`config.mk`:
```
export PLATFORM = ihp-sg13g2
export DESIGN_NAME = aq_apb_clken_master
export DESIGN_NICKNAME = d
export VERILOG_FILES = /design/src/rtl/aq_apb_clken_pkg.sv /design/src/rtl/aq_apb_clken_tmo.sv /design/src/rtl/aq_apb_clken_master.sv
export SDC_FILE = /design/constraint.sdc
export NUM_CORES = 1
export LEC_CHECK = 0
export ABC_CLOCK_PERIOD_IN_PS = 1000
export CAP_MARGIN = 20
export CORE_MARGIN = 25
export CORE_UTILIZATION = 55
export CTS_BUF_LIST = sg13g2_buf_8
export DETAILED_ROUTE_END_ITERATION = 8
export DONT_BUFFER_PORTS = 1
export PLACE_DENSITY = 0.78
export SETUP_SLACK_MARGIN = 0.4
export SLEW_MARGIN = 20
export SYNTH_ARGS = -nofsm -noshare
export SYNTH_HDL_FRONTEND = slang
export SYNTH_SLANG_ARGS = --single-unit
export TNS_END_PERCENT = 10
```
`constraint.sdc`:
```
create_clock -name forever_cpuclk -period 1 [get_ports forever_cpuclk]
set_input_delay 0.1 -clock forever_cpuclk [delete_from_list [all_inputs] [get_ports forever_cpuclk]]
set_output_delay 0.1 -clock forever_cpuclk [all_outputs]
set_load 0.03 [all_outputs]
```
`src/rtl/aq_apb_clken_pkg.sv`:
```
// Shared types and constants for the clock-enable qualified APB master.
package aq_apb_clken_pkg;

    typedef enum logic [2:0] {
        ST_IDLE   = 3'd0,
        ST_WAIT   = 3'd1,
        ST_SETUP  = 3'd2,
        ST_ACCESS = 3'd3,
        ST_RESP   = 3'd4
    } apb_state_e;

    localparam int unsigned TMO_W_DEF = 8;

    // Terminal count of the pready-wait counter for a given counter width.
    function automatic int unsigned tmo_limit(input int unsigned w);
        return (32'd1 << w) - 32'd1;
    endfunction

endpackage

```
`src/rtl/aq_apb_clken_tmo.sv`:
```
// Pready-wait timeout counter; clear/increment take effect only on APB edges.
module aq_apb_clken_tmo
    import aq_apb_clken_pkg::*;
#(
    parameter int unsigned TMO_W = TMO_W_DEF
) (
    input  logic forever_cpuclk,
    input  logic clkgen_rst_b,
    input  logic apb_clk_en,
    input  logic clr,
    input  logic inc,
    output logic hit
);

    localparam logic [TMO_W-1:0] LIMIT = TMO_W'(tmo_limit(TMO_W));

    logic [TMO_W-1:0] cnt_q;

    always_ff @(posedge forever_cpuclk or negedge clkgen_rst_b) begin
        if (!clkgen_rst_b) begin
            cnt_q <= '0;
        end else if (apb_clk_en) begin
            if (clr) begin
                cnt_q <= '0;
            end else if (inc) begin
                cnt_q <= cnt_q + 1'b1;
            end
        end
    end

    assign hit = (cnt_q == LIMIT);

endmodule

```
`src/rtl/aq_apb_clken_master.sv`:
```
// Single-outstanding APB master on the core clock; APB-facing state advances
// only on cycles qualified by apb_clk_en.
module aq_apb_clken_master
    import aq_apb_clken_pkg::*;
#(
    parameter int unsigned ADDR_W = 32,
    parameter int unsigned DATA_W = 32,
    parameter int unsigned TMO_W  = TMO_W_DEF
) (
    input  logic                  forever_cpuclk,
    input  logic                  clkgen_rst_b,
    input  logic                  apb_clk_en,
    input  logic                  cpu_req_vld,
    output logic                  cpu_req_rdy,
    input  logic                  cpu_req_write,
    input  logic [ADDR_W-1:0]     cpu_req_addr,
    input  logic [DATA_W-1:0]     cpu_req_wdata,
    input  logic [DATA_W/8-1:0]   cpu_req_wstrb,
    output logic                  cpu_rsp_vld,
    input  logic                  cpu_rsp_rdy,
    output logic [DATA_W-1:0]     cpu_rsp_rdata,
    output logic                  cpu_rsp_err,
    output logic                  cpu_rsp_tmo,
    output logic                  psel,
    output logic                  penable,
    output logic                  pwrite,
    output logic [ADDR_W-1:0]     paddr,
    output logic [DATA_W-1:0]     pwdata,
    output logic [DATA_W/8-1:0]   pstrb,
    input  logic [DATA_W-1:0]     prdata,
    input  logic                  pready,
    input  logic                  pslverr
);

    localparam int unsigned STRB_W = DATA_W / 8;

    apb_state_e          state_q, state_d;
    logic                req_write_q;
    logic [ADDR_W-1:0]   req_addr_q;
    logic [DATA_W-1:0]   req_wdata_q;
    logic [STRB_W-1:0]   req_wstrb_q;
    logic                psel_q, psel_d, penable_q, penable_d;
    logic                pwrite_q;
    logic [ADDR_W-1:0]   paddr_q;
    logic [DATA_W-1:0]   pwdata_q;
    logic [STRB_W-1:0]   pstrb_q;
    logic                rsp_vld_q, rsp_err_q, rsp_tmo_q;
    logic [DATA_W-1:0]   rsp_rdata_q;
    logic                ld_req, drive_apb, rsp_ld, rsp_clr;
    logic                tmo_clr, tmo_inc, tmo_hit;
    logic [DATA_W-1:0]   rsp_rdata_d;
    logic                rsp_err_d, rsp_tmo_d;

    aq_apb_clken_tmo #(.TMO_W(TMO_W)) u_tmo (
        .forever_cpuclk (forever_cpuclk),
        .clkgen_rst_b   (clkgen_rst_b),
        .apb_clk_en     (apb_clk_en),
        .clr            (tmo_clr),
        .inc            (tmo_inc),
        .hit            (tmo_hit)
    );

    always_comb begin
        state_d     = state_q;
        psel_d      = psel_q;
        penable_d   = penable_q;
        ld_req      = 1'b0;
        drive_apb   = 1'b0;
        rsp_ld      = 1'b0;
        rsp_clr     = 1'b0;
        tmo_clr     = 1'b0;
        tmo_inc     = 1'b0;
        rsp_rdata_d = '0;
        rsp_err_d   = 1'b0;
        rsp_tmo_d   = 1'b0;
        unique case (state_q)
            ST_IDLE: begin
                if (cpu_req_vld) begin
                    ld_req  = 1'b1;
                    state_d = ST_WAIT;
                end
            end
            ST_WAIT: begin
                if (apb_clk_en) begin
                    psel_d    = 1'b1;
                    penable_d = 1'b0;
                    drive_apb = 1'b1;
                    state_d   = ST_SETUP;
                end
            end
            ST_SETUP: begin
                if (apb_clk_en) begin
                    penable_d = 1'b1;
                    tmo_clr   = 1'b1;
                    state_d   = ST_ACCESS;
                end
            end
            ST_ACCESS: begin
                if (apb_clk_en) begin
                    if (pready) begin
                        psel_d      = 1'b0;
                        penable_d   = 1'b0;
                        rsp_ld      = 1'b1;
                        rsp_rdata_d = req_write_q ? '0 : prdata;
                        rsp_err_d   = pslverr;
                        state_d     = ST_RESP;
                    end else if (tmo_hit) begin
                        psel_d    = 1'b0;
                        penable_d = 1'b0;
                        rsp_ld    = 1'b1;
                        rsp_err_d = 1'b1;
                        rsp_tmo_d = 1'b1;
                        state_d   = ST_RESP;
                    end else begin
                        tmo_inc = 1'b1;
                    end
                end
            end
            ST_RESP: begin
                if (cpu_rsp_rdy) begin
                    rsp_clr = 1'b1;
                    state_d = ST_IDLE;
                end
            end
            default: begin
                state_d   = ST_IDLE;
                psel_d    = 1'b0;
                penable_d = 1'b0;
            end
        endcase
    end

    always_ff @(posedge forever_cpuclk or negedge clkgen_rst_b) begin
        if (!clkgen_rst_b) begin
            state_q     <= ST_IDLE;
            psel_q      <= 1'b0;
            penable_q   <= 1'b0;
            req_write_q <= 1'b0;
            req_addr_q  <= '0;
            req_wdata_q <= '0;
            req_wstrb_q <= '0;
            pwrite_q    <= 1'b0;
            paddr_q     <= '0;
            pwdata_q    <= '0;
            pstrb_q     <= '0;
            rsp_vld_q   <= 1'b0;
            rsp_err_q   <= 1'b0;
            rsp_tmo_q   <= 1'b0;
            rsp_rdata_q <= '0;
        end else begin
            state_q   <= state_d;
            psel_q    <= psel_d;
            penable_q <= penable_d;
            if (ld_req) begin
                req_write_q <= cpu_req_write;
                req_addr_q  <= cpu_req_addr;
                req_wdata_q <= cpu_req_wdata;
                req_wstrb_q <= cpu_req_write ? cpu_req_wstrb : '0;
            end
            if (drive_apb) begin
                pwrite_q <= req_write_q;
                paddr_q  <= req_addr_q;
                pwdata_q <= req_wdata_q;
                pstrb_q  <= req_wstrb_q;
            end
            if (rsp_ld) begin
                rsp_vld_q   <= 1'b1;
                rsp_rdata_q <= rsp_rdata_d;
                rsp_err_q   <= rsp_err_d;
                rsp_tmo_q   <= rsp_tmo_d;
            end else if (rsp_clr) begin
                rsp_vld_q <= 1'b0;
            end
        end
    end

    assign cpu_req_rdy   = (state_q == ST_IDLE);
    assign cpu_rsp_vld   = rsp_vld_q;
    assign cpu_rsp_rdata = rsp_rdata_q;
    assign cpu_rsp_err   = rsp_err_q;
    assign cpu_rsp_tmo   = rsp_tmo_q;
    assign psel          = psel_q;
    assign penable       = penable_q;
    assign pwrite        = pwrite_q;
    assign paddr         = paddr_q;
    assign pwdata        = pwdata_q;
    assign pstrb         = pstrb_q;

endmodule

```
==> results of run 1 <==
## metrics by stage
stage,TNS [ps],util [%]
floorplan,-2940,-
global placement,-4680,57.0
detailed placement,-10620,57.0
CTS,-3120,71.5
global route,-15840,72.0
finish,-5420,72.0
## path summary, 6_finish.rpt
kind	end	slack, ps	cells after the start
worst max-delay path	cpu_rsp_rdata[8]	-120	8
worst min-delay path	req_addr_q[21]	-70	0
worst max register to register	cpu_rsp_rdata[8]	-120	8
worst min register to register	req_wstrb_q[3]	300	2
max in group asynchronous	req_addr_q[18]	610	1
min in group forever_cpuclk	cpu_rsp_rdata[0]	-70	2
## per-layer routing
| layer | share of wire, % | GRT usage, % |
|---|---|---|
| Metal2 | 56 | 23.6 |
| Metal5 | 0.017 | 0 |
| Metal4 | 3.6 | 0.311 |
| Metal3 | 40 | 12.6 |
## placed cells by master, fill, tap and decap left out, drive strengths merged, types with 2 or more instances in the layout
master         n
a21oi          8
buf          120
nand3          4
dfrbpq       186
o21ai         40
nand2         44
mux2         139
nand3b         2
nand2b         3
and2           4
dlygate4sd3  106
nor2b          5
nor2           7
or2            2
inv           45
and4           3
nor3           7
a21o           2
nand4          5
## sequential cells by signal, summed over array words and instances (netlist names), 3 cells and up
signal	cells
u_tmo.cnt_q	8
pwdata	32
paddr	32
pstrb	4
req_wstrb_q	4
cpu_rsp_rdata	32
req_addr_q	32
req_wdata_q	32
state_q	3
## power by group through the flow
stage / sequential (µW) / combinational (µW) / clock, µW
2_1_floorplan: 17600 / 3270 / 0
3_3_place_gp: 18300 / 3530 / 0
3_5_place_dp: 18400 / 3710 / 0
4_1_cts: 18800 / 4290 / 5710
5_1_grt: 19100 / 4770 / 6060
6_report: 18800 / 4420 / 5700
## timing repair
item	CTS	global route
hold endpoints to repair	110	4
setup endpoints to repair	293	293
pin swaps	20	5
hold buffers	104	2
setup buffers	8	1
resized for setup	151	20
## kinds of logic (layout without fill, tap and decap cells)
family,after synthesis,after routing,share of synthesized area [%]
AND/OR/NAND/NOR,89,89,5.75
buffers and inverters,68,271,5.35
flip-flops,186,186,66.8
multiplexers,139,139,18.5
AO/OA/AOI/OAI,52,52,3.57
## cell type report
cell class | count | area, µm² | share of cell area, %
clock inverters | 6 | 32.7 | 0.187
clock buffers | 49 | 1160 | 6.60
multi-input cells | 280 | 3910 | 22.4
inverters | 39 | 212 | 1.21
flip-flops and latches | 186 | 9300 | 53.1
repair buffers | 177 | 2890 | 16.5
==> results.sh, run 1 <==
export IMPL_numPortBuffers=0
export IMPL_wl_metal4_mm=1.04
export IMPL_placed_cell_area_um2=13900
export IMPL_cp_slowest_cell="sg13g2_dfrbpq_2"
export IMPL_max_slew_margin_pct=91.9
export IMPL_status="finished with violations"
export IMPL_cts_htree_levels=5
export IMPL_gpl_final_weighted_congestion=0.588
export IMPL_cts_tree="done"
export IMPL_n_tap_cell=0
export IMPL_design_core_area_um2=24300
export IMPL_core_rowCount=41
export IMPL_detailed_route_iter0_violations=374
export IMPL_overflow=0
export IMPL_cts_num_sinks=186
export IMPL_grt_antenna_before_repair=0
export IMPL_synth_seq_area_share_pct=66.8
export IMPL_netlist_top_cells_count="sg13g2_dfrbpq_1, sg13g2_mux2_1, sg13g2_nand2_1"
export IMPL_die_area_um2=43000
export IMPL_crit_arrival_ps=1270
export IMPL_power_per_cell_area_nw_per_um2=1650
export IMPL_dieWidth_um=207
export IMPL_p_leak_uw=0.626
export IMPL_worstPathCellList="nand2b_2 > buf_2 > nor4_2 > buf_8 > buf_16 > buf_16 > nand2_2 > o21ai_1"
export IMPL_violations="negative hold slack, max-fanout violations, negative setup slack"
export IMPL_postSynthAreaPerCell_um2=25.5
export IMPL_critical_path_buffers_and_inverters=4
export IMPL_antennaDiodeCount=0
export IMPL_yosysUniqueCellTypes=30
export IMPL_vias_per_cell=6.69
export IMPL_total_chip_power_uw=28900
export IMPL_initial_utilization_pct=56.0
export IMPL_setup_slack_ps=-118
export IMPL_detail_route_antenna_nets=0
export IMPL_fillCellCount=843
export IMPL_clk_skew_ps=5.18
export IMPL_setup_violators_final=108
export IMPL_clk_insertion_delay_late_ps=300
export IMPL_die_h_um=207
export IMPL_period_needed_ps=1120
export IMPL_power_share_switching_pct=24.5
export IMPL_vias=4934
export IMPL_critPathMaxFanout=8
export IMPL_clk_pin_slew_worst_paths_ps=30
export IMPL_finalWirelength_mm=29.1
export IMPL_cts_path_max_buffers=3
export IMPL_non_filler_cells_final=737
export IMPL_synth_top_cell_by_area="sg13g2_dfrbpq_1"
export IMPL_finalHoldViolCount=126
export IMPL_worst_pin_slew_ps=203
export IMPL_criticalPathCategory="flop to flop"
export IMPL_groute_usage_overall_pct=8.82
export IMPL_dp_worst_setup_slack_ps=-187
export IMPL_synth_warning_count=1
export IMPL_placedCellCount=567
export IMPL_metal3RoutedLength_mm=11.7
export IMPL_crit_path_leading_delay_family="buffers and inverters"
export IMPL_max_stage_delay_ps=190
export IMPL_post_synth_main_area_contributors="sg13g2_dfrbpq_1, sg13g2_mux2_1, sg13g2_o21ai_1, sg13g2_nand2_1, sg13g2_buf_8"
export IMPL_detail_route_wirelength_metal2_mm=16.4
export IMPL_timing_hold_worst_class="primary input to async pin"
export IMPL_wire_length_of_the_first_global_routing_pass_mm=41.8
export IMPL_pwr_share_comb_pct=15.3
export IMPL_routed_wire_length_per_instance_um=39.5
export IMPL_timing_critical_path_required_ps=1160
export IMPL_p_sw_uw=7080
export IMPL_ys_flop_type="sg13g2_dfrbpq_1"
export IMPL_yosysMostFrequentCell="sg13g2_dfrbpq_1"
export IMPL_synth_top_area_share_pct=66.8
export IMPL_cpMostUsedCell="sg13g2_buf_16"
export IMPL_fmaxAchievable_mhz=894
export IMPL_timing_max_transition_violations_final=0
export IMPL_critPathLaunchType="flop"
export IMPL_clock_power_share_pct=19.7
export IMPL_cell_count_after_synthesis=534
export IMPL_clk_root_buffer_cell="sg13g2_buf_8"
export IMPL_grt_max_degree=184
export IMPL_place_hpwl_mm=19.3
export IMPL_io_pins=215
export IMPL_layout_drive_gt1_share_pct=32.2
export IMPL_vdd_drop_max_mv=14.5
export IMPL_finalNetCount=841
export IMPL_syn_nets=642
export IMPL_register_bit_count_reported_by_yosys=186
export IMPL_end_kind="flop"
export IMPL_number_of_global_route_vias_before_repair=5144
export IMPL_post_synth_instance_area_um2=13600
export IMPL_maxCapViolations=0
export IMPL_worst_hold_slack_ps=-69.4
export IMPL_timing_critical_path_from="state_q[2]"
export IMPL_portion_of_total_power_attributed_to_sequential_cells_pct=64.9
export IMPL_area_growth_pct=28.4
export IMPL_cts_buffers_inserted=49
export IMPL_drc=0
export IMPL_regToRegStartpoint="state_q[2]"
export IMPL_cellInternalPower_uw=21800
export IMPL_drt_pass1_iterations=4
export IMPL_rsz0062_at_grt="yes"
export IMPL_final_design_area_no_fill_um2=17500
export IMPL_fanout_violations=1
export IMPL_min_period_over_period_pct=112
Power figures use the tool's default switching activity.
==> run 2: changes to the inputs <==
--- a/config.mk
+++ b/config.mk
@@ -13,6 +13,7 @@
 export DETAILED_ROUTE_END_ITERATION = 8
 export DONT_BUFFER_PORTS = 1
 export PLACE_DENSITY = 0.78
+export REMOVE_ABC_BUFFERS = 1
 export SETUP_SLACK_MARGIN = 0.4
 export SLEW_MARGIN = 20
 export SYNTH_ARGS = -nofsm -noshare
==> run 2 against run 1 <==
Global-route usage up 0.73 points. The flow still finishes with violations (negative hold slack, max-fanout violations, negative setup slack). Via count rose by 0.87%. First-iteration DRC count fell by 11%. Total power increased by 3.3%. Largest power group unchanged. Sequential power barely moved. Worst hold slack about the same. Highest routed layer is now Metal4. Largest cell class unchanged. Combinational power up 19%. Die area did not move.
==> results.sh, run 2 (synthesis gave the netlist of run 1 again) <==
export IMPL_place_hpwl_mm=19.2
export IMPL_most_common_layout_cells="sg13g2_mux2_1, sg13g2_dfrbpq_2, sg13g2_dlygate4sd3_1"
export IMPL_status="finished with violations"
export IMPL_period_needed_ps=1110
export IMPL_p_leak_uw=0.600
export IMPL_cpMostUsedCell="sg13g2_buf_1"
export IMPL_vias_per_cell=6.58
export IMPL_die_area_um2=43000
export IMPL_worstPathCellList="nand2b_2 > buf_1 > nor2_2 > buf_1 > buf_1 > buf_1 > buf_1 > buf_2 > a21oi_2 > a21oi_2"
export IMPL_detailed_route_iter0_violations=333
export IMPL_worst_hold_slack_ps=-69.4
export IMPL_fmaxAchievable_mhz=900
export IMPL_cts_path_max_buffers=3
export IMPL_violations="negative hold slack, max-fanout violations, negative setup slack"
export IMPL_finalNetCount=860
export IMPL_clk_insertion_delay_late_ps=300
export IMPL_wire_length_of_the_first_global_routing_pass_mm=45.2
export IMPL_cp_slowest_cell="sg13g2_dfrbpq_1"
export IMPL_non_filler_cells_final=756
export IMPL_io_pins=215
export IMPL_clk_skew_ps=5.82
export IMPL_die_h_um=207
export IMPL_criticalPathCategory="flop to flop"
export IMPL_timing_max_transition_violations_final=0
export IMPL_finalWirelength_mm=31.7
export IMPL_max_slew_margin_pct=90.8
export IMPL_n_tap_cell=0
export IMPL_gpl_final_weighted_congestion=0.602
export IMPL_timing_critical_path_required_ps=1180
export IMPL_max_stage_delay_ps=170
export IMPL_overflow=0
export IMPL_vdd_drop_max_mv=12.8
export IMPL_critPathMaxFanout=4
export IMPL_crit_arrival_ps=1290
export IMPL_timing_hold_worst_class="primary input to async pin"
export IMPL_antennaDiodeCount=0
export IMPL_number_of_global_route_vias_before_repair=5383
export IMPL_end_kind="flop"
export IMPL_maxCapViolations=0
export IMPL_numPortBuffers=0
export IMPL_cts_htree_levels=5
export IMPL_area_growth_pct=35.1
export IMPL_groute_usage_overall_pct=9.55
export IMPL_cts_buffers_inserted=49
export IMPL_cts_num_sinks=186
export IMPL_initial_utilization_pct=56.0
export IMPL_worst_pin_slew_ps=231
export IMPL_clk_root_buffer_cell="sg13g2_buf_8"
export IMPL_clk_pin_slew_worst_paths_ps=30
export IMPL_grt_max_degree=180
export IMPL_rsz0062_at_grt="yes"
export IMPL_critPathLaunchType="flop"
export IMPL_r2r_slack_ps=-110
export IMPL_finalHoldViolCount=58
export IMPL_layout_commonest_cell="sg13g2_mux2_1"
export IMPL_fanout_violations=1
export IMPL_vias=4977
export IMPL_setup_violators_final=165
export IMPL_placedCellCount=570
export IMPL_grt_antenna_before_repair=0
export IMPL_layout_drive_gt1_share_pct=33.5
export IMPL_core_rowCount=41
export IMPL_drc=0
export IMPL_min_period_over_period_pct=111
export IMPL_power_per_cell_area_nw_per_um2=1620
export IMPL_detail_route_antenna_nets=0
export IMPL_routed_wire_length_per_instance_um=41.9
export IMPL_dieWidth_um=207
export IMPL_setup_slack_ps=-111
export IMPL_cts_tree="done"
export IMPL_drt_pass1_iterations=5
export IMPL_design_core_area_um2=24300
==> run 2: final timing paths <==
| check | from | depth (start not counted) | endpoint |
|---|---|---|---|
| hold / removal | clkgen_rst_b | 0 | cpu_rsp_rdata[13] |
| max in group asynchronous | clkgen_rst_b | 1 | req_wdata_q[19] |
| setup / recovery | state_q[2] | 10 | cpu_rsp_tmo |
| setup reg to reg | state_q[2] | 10 | cpu_rsp_tmo |
| hold reg to reg | req_wstrb_q[1] | 2 | req_wstrb_q[1] |
| min in group forever_cpuclk | apb_clk_en | 3 | penable |
==> run 2: through the flow <==
stage	TNS (ps)	setup slack [ps]	utilization, %	cell area (µm²)	total power (µW)
floorplan	-359540	-3190	-	13100	20900
global placement	-3220	-64.8	57.8	14100	22000
detailed placement	-6510	-104	57.8	14100	22300
CTS	-834	-46.2	74.1	18000	29200
global route	-18860	-162	75.7	18400	30800
finish	-6250	-111	75.7	18400	29800
==> run 2: area by class of cell <==
| class | count | area [µm²] |
|---|---|---|
| multi-input combinational | 280 | 3930 |
| fill | 759 | 5900 |
| sequential | 186 | 9310 |
| clock buffer | 49 | 1160 |
| inverter | 39 | 212 |
| clock inverter | 6 | 32.7 |
| timing repair buffer | 196 | 3790 |
==> run 2: layer usage <==
| layer | global-route usage (%) | up-vias | wire, µm |
|---|---|---|---|
| Metal1 | - | 2411 | - |
| Metal2 | 23.5 | 2454 | 16900 |
| Metal3 | 15.3 | 112 | 14100 |
| Metal4 | 0.218 | 0 | 678 |
| Metal5 | 0 | - | 0 |
==> run 2: critical path: cells and delay by family (launching register included) <==
kind / cells / cell delay, ps
buf+inv: 6 / 490
compound gates: 2 / 120
simple gates: 2 / 190
flops: 1 / 170
==> run 2: repair_timing <==
item | in CTS | in global routing
endpoints found under the hold margin | 116 | 7
resized for setup | 163 | 45
setup endpoints to repair | 293 | 293
setup buffers | 17 | 6
pin swaps | 28 | 18
hold buffers | 106 | 2
==> run 2: where the power goes <==
part | internal, µW | switching (µW) | total (µW)
registers | 15300 | 3520 | 18800
clock network | 3610 | 2160 | 5770
logic | 3490 | 1760 | 5250
total | 22400 | 7440 | 29800
==> run 3: changes to the inputs <==
--- a/config.mk
+++ b/config.mk
@@ -5,8 +5,10 @@
 export SDC_FILE = /design/constraint.sdc
 export NUM_CORES = 1
 export LEC_CHECK = 0
+export ABC_AREA = 1
 export ABC_CLOCK_PERIOD_IN_PS = 1000
 export CAP_MARGIN = 20
+export CORE_ASPECT_RATIO = 0.7
 export CORE_MARGIN = 25
 export CORE_UTILIZATION = 55
 export CTS_BUF_LIST = sg13g2_buf_8
==> run 3 against run 2 <==
The flow still finishes with violations (negative hold slack, max-fanout violations, negative setup slack). Utilization fell by 1.4 points. Design area fell by 3.5%. Sequential power barely moved.
==> results.sh, run 3 <==
export IMPL_violations="negative hold slack, max-fanout violations, negative setup slack"
export IMPL_ys_flop_type="sg13g2_dfrbpq_1"
export IMPL_placedCellCount=637
export IMPL_clk_insertion_delay_late_ps=300
export IMPL_cts_num_sinks=186
export IMPL_cts_tree="done"
export IMPL_clk_skew_ps=9.51
export IMPL_routed_wire_length_per_instance_um=37.8
export IMPL_max_stage_delay_ps=190
export IMPL_die_area_um2=42900
export IMPL_rsz0062_at_grt="yes"
export IMPL_layout_drive_gt1_share_pct=29.8
export IMPL_grtUsagemetal3_pct=13.9
export IMPL_p_leak_uw=0.581
export IMPL_timing_critical_path_required_ps=1190
export IMPL_cpMostUsedCell="sg13g2_nand2_2"
export IMPL_timing_max_transition_violations_final=0
export IMPL_vias_per_cell=6.30
export IMPL_max_slew_margin_pct=91.6
export IMPL_critPathLaunchType="flop"
export IMPL_clk_root_buffer_cell="sg13g2_buf_8"
export IMPL_synth_seq_area_share_pct=67.6
export IMPL_core_rowCount=34
export IMPL_gpl_final_weighted_congestion=0.561
export IMPL_yosysMostFrequentCell="sg13g2_dfrbpq_1"
export IMPL_final_seq_area_um2=9310
export IMPL_criticalPathCategory="flop to flop"
export IMPL_design_core_area_um2=23900
export IMPL_cts_hold_buf=104
export IMPL_initial_utilization_pct=56.3
export IMPL_grt_antenna_before_repair=0
export IMPL_number_of_global_route_vias_before_repair=5449
export IMPL_io_pins=215
export IMPL_clk_pin_slew_worst_paths_ps=30
export IMPL_clock_power_share_pct=19.2
export IMPL_cts_buffers_inserted=49
export IMPL_cell_count_after_synthesis=575
export IMPL_portion_of_total_power_attributed_to_sequential_cells_pct=62.9
export IMPL_synth_warning_count=1
export IMPL_most_common_layout_cells="sg13g2_mux2_1, sg13g2_dfrbpq_2, sg13g2_dlygate4sd3_1"
export IMPL_finalNetCount=930
export IMPL_critPathMaxFanout=5
export IMPL_placed_cell_area_um2=14100
export IMPL_setup_tns_final_ps=-3550
export IMPL_grt_busiest_layer="Metal2"
export IMPL_worst_hold_slack_ps=-60.4
export IMPL_timing_hold_worst_class="primary input to async pin"
export IMPL_synth_top_area_share_pct=67.6
export IMPL_fmaxAchievable_mhz=889
export IMPL_dieWidth_um=237
export IMPL_power_per_cell_area_nw_per_um2=1690
export IMPL_place_hpwl_mm=19.8
export IMPL_grt_max_degree=172
export IMPL_finalWirelength_mm=31.3
export IMPL_numPortBuffers=0
export IMPL_drc=0
export IMPL_fillCellCount=834
export IMPL_fanout_violations=1
export IMPL_power_share_switching_pct=25.9
export IMPL_groute_usage_overall_pct=9.46
export IMPL_crit_arrival_ps=1310
export IMPL_cp_slowest_cell="sg13g2_dfrbpq_2"
export IMPL_status="finished with violations"
export IMPL_final_design_area_no_fill_um2=17800
export IMPL_yosysUniqueCellTypes=24
export IMPL_area_growth_pct=32.0
export IMPL_setup_violators_final=94
export IMPL_grt_metal2_usage_pct=24.6
export IMPL_die_h_um=181
export IMPL_detail_route_antenna_nets=0
export IMPL_detailed_route_iter0_violations=353
export IMPL_vias=5206
export IMPL_finalHoldViolCount=68
export IMPL_worstPathCellList="nand2_2 > nor2b_2 > nand4_1 > buf_2 > nand3_1 > buf_4 > nand2_2 > buf_1 > a21oi_1 > nor2b_1"
export IMPL_worst_pin_slew_ps=212
export IMPL_pwr_share_comb_pct=17.9
export IMPL_post_synth_main_area_contributors="sg13g2_dfrbpq_1, sg13g2_mux2_1, sg13g2_o21ai_1, sg13g2_nand2_1, sg13g2_inv_1"
export IMPL_setup_slack_ps=-125
export IMPL_synth_top_cell_by_area="sg13g2_dfrbpq_1"
export IMPL_netlist_top_cells_count="sg13g2_dfrbpq_1, sg13g2_mux2_1, sg13g2_nand2_1"
export IMPL_postSynthAreaPerCell_um2=23.4
export IMPL_vdd_drop_max_mv=15.3
export IMPL_min_period_over_period_pct=113
export IMPL_non_filler_cells_final=826
export IMPL_post_synth_instance_area_um2=13500
export IMPL_multi_input_comb_area_um2=3710
export IMPL_cellInternalPower_uw=22200
export IMPL_antennaDiodeCount=0
export IMPL_p_sw_uw=7750
export IMPL_wire_length_of_the_first_global_routing_pass_mm=45.5
export IMPL_n_tap_cell=0
export IMPL_cts_htree_levels=5
export IMPL_period_needed_ps=1130
export IMPL_cts_path_max_buffers=3
export IMPL_grt_util_metal4_pct=0.380
export IMPL_overflow=0
export IMPL_drt_pass1_iterations=4
export IMPL_end_kind="flop"
export IMPL_maxCapViolations=0
export IMPL_register_bit_count_reported_by_yosys=186
[run 3: cell count changes after synthesis, moves of 4 or more]
cell	change
sg13g2_mux2_1	-29
sg13g2_nand2_1	+21
sg13g2_nor2_1	+13
sg13g2_nand2_2	+4
sg13g2_a21oi_1	+7
sg13g2_o21ai_1	+15
sg13g2_nand3_1	+5
sg13g2_buf_4	-9
sg13g2_inv_1	+21
[run 3: final cells by class]
type	count	share of cell area [%]
clock buffers	49	6.50
clock inverters	6	0.184
inverters	64	2.08
multi-input cells	301	20.8
flip-flops and latches	186	52.4
repair buffers	220	18.1
[run 3: repair_timing]
action	CTS	global route
setup buffers	21	7
gates resized for setup	147	32
endpoints found under the hold margin	121	1
endpoints found under the setup margin	293	309
pin swaps	6	8
[run 3: per-layer routing]
| layer | vias up | wire, µm |
|---|---|---|
| Metal3 | 136 | 12800 |
| Metal1 | 2550 | - |
| Metal4 | 0 | 834 |
| Metal2 | 2520 | 17700 |
| Metal5 | - | 0 |
[run 3: through the flow]
step                      setup slack [ps]  total power [µW]  hold slack, ps  utilization (%)
final                                 -125             30000           -60.4             74.3
after global routing                  -170             31100           -67.0             74.3
after CTS                            -59.5             29600           -83.8             73.5
after detailed placement              -109             22700             204             58.8
after global placement               -75.3             22400             201             58.8
after floorplan                      -1400             20900             197                -
[run 3: path summary, 6_finish.rpt]
| check | start | end | cells past startpoint | slack (ps) |
|---|---|---|---|---|
| min in group forever_cpuclk | prdata[6] | cpu_rsp_rdata[6] | 2 | -40 |
| hold reg to reg | req_wdata_q[0] | req_wdata_q[0] | 2 | 290 |
| setup reg to reg | u_tmo.cnt_q[0] | u_tmo.cnt_q[5] | 10 | -130 |
| max in group asynchronous | clkgen_rst_b | paddr[7] | 2 | 480 |
| setup / recovery | u_tmo.cnt_q[0] | u_tmo.cnt_q[5] | 10 | -130 |
| hold / removal | clkgen_rst_b | req_wdata_q[26] | 0 | -60 |
[run 3: cells by family after synthesis]
logic type / count (synthesis) / share of synthesized area (%)
and+or+nand+nor: 119 / 7.10
buffers and inverters: 88 / 5.56
DFF: 186 / 67.6
AOI/OAI and AO/OA: 72 / 4.90
muxes: 110 / 14.8
[run 3: critical path: cells and delay by family, from the launching register on]
kind | cells | cell delay [ps]
buffers and inverters | 3 | 320
flip-flops | 1 | 190
AND/OR/NAND/NOR | 6 | 440
AO/OA/AOI/OAI | 1 | 60
[run 3: power groups by stage]
stage	Clock [µW]	Sequential (µW)	Combinational, µW
after floorplan	0	17600	3280
after global placement	0	18300	4030
after detailed placement	0	18400	4260
after CTS	5720	18800	5030
after global routing	6100	19200	5820
final	5770	18800	5360
